File: config.mk
export PLATFORM = asap7
export DESIGN_NAME = lut3_rr_sched
export DESIGN_NICKNAME = d
export VERILOG_FILES = /design/src/rtl/lut3_rr_sched.sv
export SDC_FILE = /design/constraint.sdc
export NUM_CORES = 1
export LEC_CHECK = 0
export ABC_AREA = 1
export ABC_CLOCK_PERIOD_IN_PS = 480
export BUFFER_PORTS_ARGS = -buffer_cell BUFx2_ASAP7_75t_R
export CAP_MARGIN = 30
export CORE_ASPECT_RATIO = 1.1
export CORE_MARGIN = 0.5
export CORE_UTILIZATION = 50
export CORNER = WC
export CTS_CLUSTER_SIZE = 30
export DETAILED_ROUTE_END_ITERATION = 16
export PLACE_DENSITY = 0.84
export SYNTH_ARGS = -nofsm -noshare
export SYNTH_HDL_FRONTEND = slang
export SYNTH_SLANG_ARGS = --single-unit
File: constraint.sdc
# times in ps, capacitances in fF
create_clock -name clk -period 480 [get_ports clk]
set_input_delay 48 -clock clk [delete_from_list [all_inputs] [get_ports clk]]
set_output_delay 48 -clock clk [all_outputs]
set_load 5 [all_outputs]
File: src/rtl/lut3_rr_sched.sv
// Round-robin scheduler sharing one reloadable 3-in/2-out lookup table among N_REQ requesters.
// Define LUT3_SCHED_STATS_EN to enable the saturating served-lookup counter on grant_cnt.
module lut3_rr_sched #(
   parameter int N_REQ = 4,
   parameter int PTR_W = 3
) (
   input  logic                 clk,
   input  logic                 rst,
   input  logic [N_REQ-1:0]     req,
   input  logic [3*N_REQ-1:0]   in_code,
   output logic [N_REQ-1:0]     done,
   output logic [1:0]           out_data,
   output logic                 busy,
   input  logic                 cfg_we,
   input  logic [15:0]          cfg_data,
   output logic                 cfg_err,
   output logic [15:0]          grant_cnt
);

   localparam logic [15:0] DEFAULT_TABLE = 16'h0F37;

   typedef enum logic [1:0] {IDLE, LOOKUP, RESP} state_t;

   state_t           state, state_nxt;
   logic [PTR_W-1:0] ptr;
   logic [PTR_W-1:0] winner_p0;
   logic [2:0]       code_p0;
   logic [1:0]       result_p1;
   logic [15:0]      lut;

   logic             found, hi_found;
   logic [PTR_W-1:0] hi_idx, lo_idx, pick;
   logic [2:0]       hi_code, lo_code, pick_code;

   // Two descending scans: lowest set bit at/above ptr wins, else lowest set bit overall (wrap).
   always_comb begin
      hi_found = 1'b0;
      hi_idx   = '0;
      hi_code  = '0;
      lo_idx   = '0;
      lo_code  = '0;
      for (int i = N_REQ-1; i >= 0; i--) begin
         if (req[i]) begin
            lo_idx  = PTR_W'(i);
            lo_code = in_code[3*i +: 3];
         end
         if (req[i] && (PTR_W'(i) >= ptr)) begin
            hi_found = 1'b1;
            hi_idx   = PTR_W'(i);
            hi_code  = in_code[3*i +: 3];
         end
      end
      found     = |req;
      pick      = hi_found ? hi_idx  : lo_idx;
      pick_code = hi_found ? hi_code : lo_code;
   end

   always_comb begin
      state_nxt = state;
      case (state)
         IDLE:    if (found) state_nxt = LOOKUP;
         LOOKUP:  state_nxt = RESP;
         RESP:    state_nxt = IDLE;
         default: state_nxt = IDLE;
      endcase
   end

   always_ff @(posedge clk) begin
      if (rst) begin
         state   <= IDLE;
         ptr     <= '0;
         lut     <= DEFAULT_TABLE;
         cfg_err <= 1'b0;
      end else begin
         state   <= state_nxt;
         cfg_err <= cfg_we && (state != IDLE);
         if (state == IDLE && cfg_we)
            lut <= cfg_data;
         if (state == RESP)
            ptr <= (winner_p0 == PTR_W'(N_REQ-1)) ? '0 : winner_p0 + PTR_W'(1);
      end
   end

   // Stage p0: capture winner and its code in IDLE; stage p1: table read in LOOKUP.
   always_ff @(posedge clk) begin
      if (state == IDLE && found) begin
         winner_p0 <= pick;
         code_p0   <= pick_code;
      end
      if (state == LOOKUP)
         result_p1 <= lut[{code_p0, 1'b0} +: 2];
   end

   always_comb begin
      busy     = (state != IDLE);
      out_data = (state == RESP) ? result_p1 : 2'b00;
      for (int i = 0; i < N_REQ; i++)
         done[i] = (state == RESP) && (winner_p0 == PTR_W'(i));
   end

`ifdef LUT3_SCHED_STATS_EN
   logic [15:0] cnt;

   always_ff @(posedge clk) begin
      if (rst)
         cnt <= 16'h0000;
      else if (state == RESP && cnt != 16'hFFFF)
         cnt <= cnt + 16'h0001;
   end

   assign grant_cnt = cnt;
`else
   assign grant_cnt = 16'h0000;
`endif

endmodule

# Word level (Yosys, flattened, before mapping)
# Index checks and enable logic that the tools add are counted.
# word_totals
reg_bits,30
latch_bits,0
ram_bits,0
romBits,0
input_bits,35
output_inout_bits,24
wordCells,60
mem_count,0
# op_classes
n_addsub,1
n_mul,0
div_mod_pow,0
order_cmp,4
n_eq_ne,6
n_shift,1
n_mux,26
bitwise_logic,0
reduce_logical,15
# ops
operator,count
3-bit 2-to-1 mux,17
16-bit by 5-bit variable part select with 2-bit output,1
1-bit logical AND,11
2-bit 2-to-1 mux,4
3-bit by 2-bit == test with 1-bit output (second input constant),2
1-bit by 3-bit >= comparator with 1-bit output (first input constant),2
2-bit by 3-bit >= comparator with 1-bit output (first input constant),2
1-bit 2-to-1 mux,4
2-bit case mux with 2 select lines,1
4-bit OR reduction,1
3-bit by 1-bit adder with 3-bit output (second input constant),1
3-bit by 1-bit == test with 1-bit output (second input constant),1
3-bit zero test,1
2-bit by 1-bit == test with 1-bit output (second input constant),1
2-bit == test (second input constant),1
2-bit zero test,1
2-bit inequality test (second input constant),1
2-bit nonzero test,1

# Longest topological paths before layout
# depth
word_depth,7
ltp_mapped,7
mapped_depth_nobuf,6

# Worst setup path after synthesis
# OpenSTA, ideal clock, no wires.
# synth_path
kind,reg-to-output
from,register state[0]
to,output port done[2]
arrival_time_ps,282.4
required_time_ps,432.0
slack_ps,149.6
path_stages_with_launch,5
n_path_buf,0
cell_sequence,DFFHQNx1 INVx1 NOR2x1 INVx1 NOR2x1
# synth_between
elab_chain_len,2
# synth_lines
item,line_no,rtl
start: declaration,24,"state_t state, state_nxt;"
start signal: assignment,75,state <= state_nxt;
2-bit == test,98,done[i] = (state == RESP) && (winner_p0 == PTR_W'(i));
1-bit logical AND,98,
end: declaration,11,"output logic [N_REQ-1:0] done,"
# No other way between the ends.

# Final worst setup path
# layout_path
from,register state[1]
to,output port done[2]
# The elaborated chain is that of the path after synthesis.

==> results.md <==
Yosys:
- The area share of the leading cell type in the synthesized netlist is 29.68%.
- Summing every instance area after synthesis gives 27.51 µm².
- The average size of a mapped cell is 0.1161 µm².
- The distinct cell type count of the synthesized netlist is 25.
- Synthesis produced a netlist whose cell count is 237.
- The cell type with the highest aggregate area in the netlist is DFFHQNx1.
- The number of warnings issued by yosys is 1.
- After synthesis the netlist holds a flip-flop and latch count of 28.
- The share of the Yosys chip area taken by registers is 29.68%.
- By area the synthesized netlist is led by DFFHQNx1 (30%), AOI21x1 (11%), NOR2x1 (10%).

Place:
- The placed instance count is 323.
- Once detailed placement completed, the half-perimeter wirelength came to 342.4 µm.
- Once placement finished, the instance area stood at 30.52 µm².
- Input and output buffers added on the ports amount to 42.
- Routability-driven placement finished with a final weighted congestion of 0.5018.

Power and ir drop:
- The worst-case IR drop observed on VDD is 1.405 mV.
- The static leakage is 323.7 nW.
- The power per cell area is 5039 nW/µm².

Clock tree:
- After clock tree synthesis, the clock-pin slew on the worst setup and hold paths is 79 ps.
- The root buffer cell is BUFx2.
- The number of levels the H-tree was split into is 1.
- The CTS sink count is 28.
- Counting along the longest clock path gives a buffer depth of 2.
- The TritonCTS clock tree is built.
- The number of buffers inserted during clock tree synthesis is 3.
- The latest clock arrival within the worst-skew pair is 81 ps.

Detailed routing:
- The remaining antenna violation count after routing is 0.
- The number of vias in the routed layout is 1899.
- In the detailed route, the total length drawn on M3 is 214 µm.
- The post-detailed-routing wire length is 414 µm.
- For this run, design rule violations remaining after detail routing come to 0.
- The wire length on M4 is 26 µm.
- In this run, the number of DRC markers left after iteration 0 of detailed routing was 39.
- After detailed routing, the average wire length per cell comes to 1.255 µm.
- The M2 wire length is 159 µm.
- In the routed layout, each cell is associated on average with a via count of 5.755.
- The pre-antenna-repair detailed-routing pass consisted of 2 iterations.

Critical path:
- STA puts the critical path data required time at 432 ps.
- Of all nets on the critical path, the largest fanout is 6.
- Together, buffers and inverters on the worst path number 2.
- The slowest library cell on the worst path is DFFHQNx1.
- STA classifies the critical path endpoint as an output port.
- Traced cell by cell, the critical path runs through NOR2x1 > INVx1 > NOR2x1 > BUFx2.
- The worst setup path is of the reg2out kind.
- The kind of cell with the highest combined delay along the critical path is flip-flops.
- The sort of element at the start of the critical path is a register.
- By instance count, the cell type seen most on the critical path is NOR2x1.
- In this design, the stage delay of the slowest critical-path cell is 134 ps.
- Data on the critical path arrives at its endpoint at 399 ps.

Global routing:
- The global-route wire length before repair is 725 µm.
- In the global route stage, overall resource usage came out at 7.609%.
- The largest net degree at the start of global routing is 33.
- The leftover overflow at the end of global routing is 0.
- The number of global-route vias before repair is 1915.

Layout:
- The number of antenna diodes in the final layout is 0.
- At the end of the flow, the number of nets in the layout was 310.
- The finished cells cover 31.03 µm².
- The number of standard cells in the final layout excluding fillers is 330.
- In the final layout, flip-flops and latches occupy 8.165 µm².
- The layout has 301 filler cells.
- The fraction of layout cells with a size suffix above 1 is 32.48%.
- In the final layout, the multi-input gates occupy 15.80 µm².
- The area overhead of the layout relative to synthesis is 12.77%.
- The final design utilization is 58.46%.

Timing:
- The number of hold-slack violations in the final timing report is 0.
- The final total negative setup slack is 0 ps.
- Setup repair after global routing left no endpoint under its margin.
- For the pin with the worst max-slew slack, the measured transition is 195.8 ps.
- The headroom to the max-slew limit is 38.81%.
- The total of endpoints with negative setup slack in the final report is 0.
- The worst clock skew is 11.27 ps.
- Subtracting the final worst setup slack from the clock period gives 447.4 ps.
- The final max-slew violation count came to 0.
- The worst path uses 93.22% of the clock period.
- The peak clock frequency supported by timing is 2235 MHz.

Floorplan:
- After floorplanning, the core was divided into 28 placement rows.
- The initial standard-cell utilization of the core is 51.84%.
- The full die area is 70.86 µm².
- In this run the horizontal extent of the chip is 8.072 µm.
- The I/O pin count is 59.
- The die span in y is 8.779 µm.
- The core region is 53.07 µm².

Hold path:
- The worst min-delay path category is in2reg.

Status:
- The flow ran to the end, and the final reports show no timing, DRC or antenna violations.

Job:
- The number of max-cap violations is 0.
cells in the mapped netlist:
cell      count
NOR2x1       32
DFFHQNx1     28
AOI21x1      25
AND2x2       22
INVx1        21
BUFx2        20
OAI21x1      19
AO21x1       18
NAND2x1      12
OR3x1         9
AND3x1        5
NAND2x2       4
BUFx4f        3
BUFx6f        3
OA21x2        3
BUFx3         2
NOR2x2        2
OA211x2       2
AND3x4        1
AO21x2        1
INVx2         1
INVx5         1
NAND3x2       1
OR2x2         1
TIELOx1       1
state kept, by name, indices dropped and copies added, names as in the netlist:
signal     count
cfg_err        1
code_p0        3
lut           16
ptr            2
result_p1      2
state          2
winner_p0      2
timing repair:
action                                  in CTS  in global routing
hold buffers                                 2                  0
gates resized for setup                      0                  0
endpoints found under the setup margin       0                  1
setup buffers                                0                  1
hold endpoints to repair                     2                  0
where the power goes:
part / total, W / switching, W / internal [W]
Combinational: 0.0000617 / 0.0000359 / 0.0000256
Clock: 0.0000225 / 0.0000166 / 0.00000587
Sequential: 0.0000721 / 0.00000637 / 0.0000657
Total: 0.000156 / 0.0000589 / 0.0000971
metrics by stage:
step | setup slack (ps) | hold WS (ps) | power (W)
2_1_floorplan | 149.6 | 51.91 | 0.0001305
3_3_place_gp | 122.4 | 83.17 | 0.0001352
3_5_place_dp | 117.3 | 83.96 | 0.0001359
4_1_cts | 17.16 | 8.263 | 0.0001565
5_1_grt | 18.53 | 7.685 | 0.0001613
6_report | 32.56 | 7.989 | 0.0001563
worst min-delay path: stages:
cell and delay, ps:
BUFx2 23, BUFx2 29, AND3x1 24
logic make-up after synthesis:
kind of cell / Yosys count / synth area share (%)
AND/OR/NAND/NOR: 89 / 30.74
flip-flops: 28 / 29.68
other: 1 / 0.1590
AO/OA/AOI/OAI: 68 / 26.71
buffers and inverters: 51 / 12.72
layer usage:
layer  track usage [%]  vias up  part of all wire, %
M1                   -      801                    -
M2               16.43      972                   38
M3               16.75       95                   52
M4               1.217       31                  6.3
M5               2.151        0                  3.1
M6                   0        0                    0
M7                   0        -                    0
placed cells by master (no fill, tap or decap):
master / instances
AND2x2: 22
AND3x1: 5
AND3x4: 1
AO21x1: 18
AO21x2: 1
AOI21x1: 25
BUFx2: 49
DFFHQNx1: 28
INVx1: 21
INVx2: 1
INVx3: 1
INVx5: 1
NAND2x1: 12
NAND2x2: 4
NAND3x2: 1
NOR2x1: 32
NOR2x2: 2
OA211x2: 2
OA21x2: 3
OAI21x1: 19
OR2x2: 1
OR3x1: 9
TIELOx1: 16
worst paths after layout:
path,startpoint,to,slack (ps),cells after the start
hold / removal,cfg_we,cfg_err,8,3
setup reg to reg,state[1],winner_p0[1],118,5
hold reg to reg,state[0],state[1],86,2
setup / recovery,state[1],done[2],33,4
final cells by class:
type | instances | share of cell area, %
inverter | 23 | 3.477
tap | 56 | 5.263
tie | 16 | 2.256
clock buffer | 3 | 0.7049
multi-input combinational | 157 | 50.94
clock inverter | 1 | 0.2350
timing repair buffer | 46 | 10.81
sequential | 28 | 26.32
Note: power is estimated with default switching activity, not from simulation.
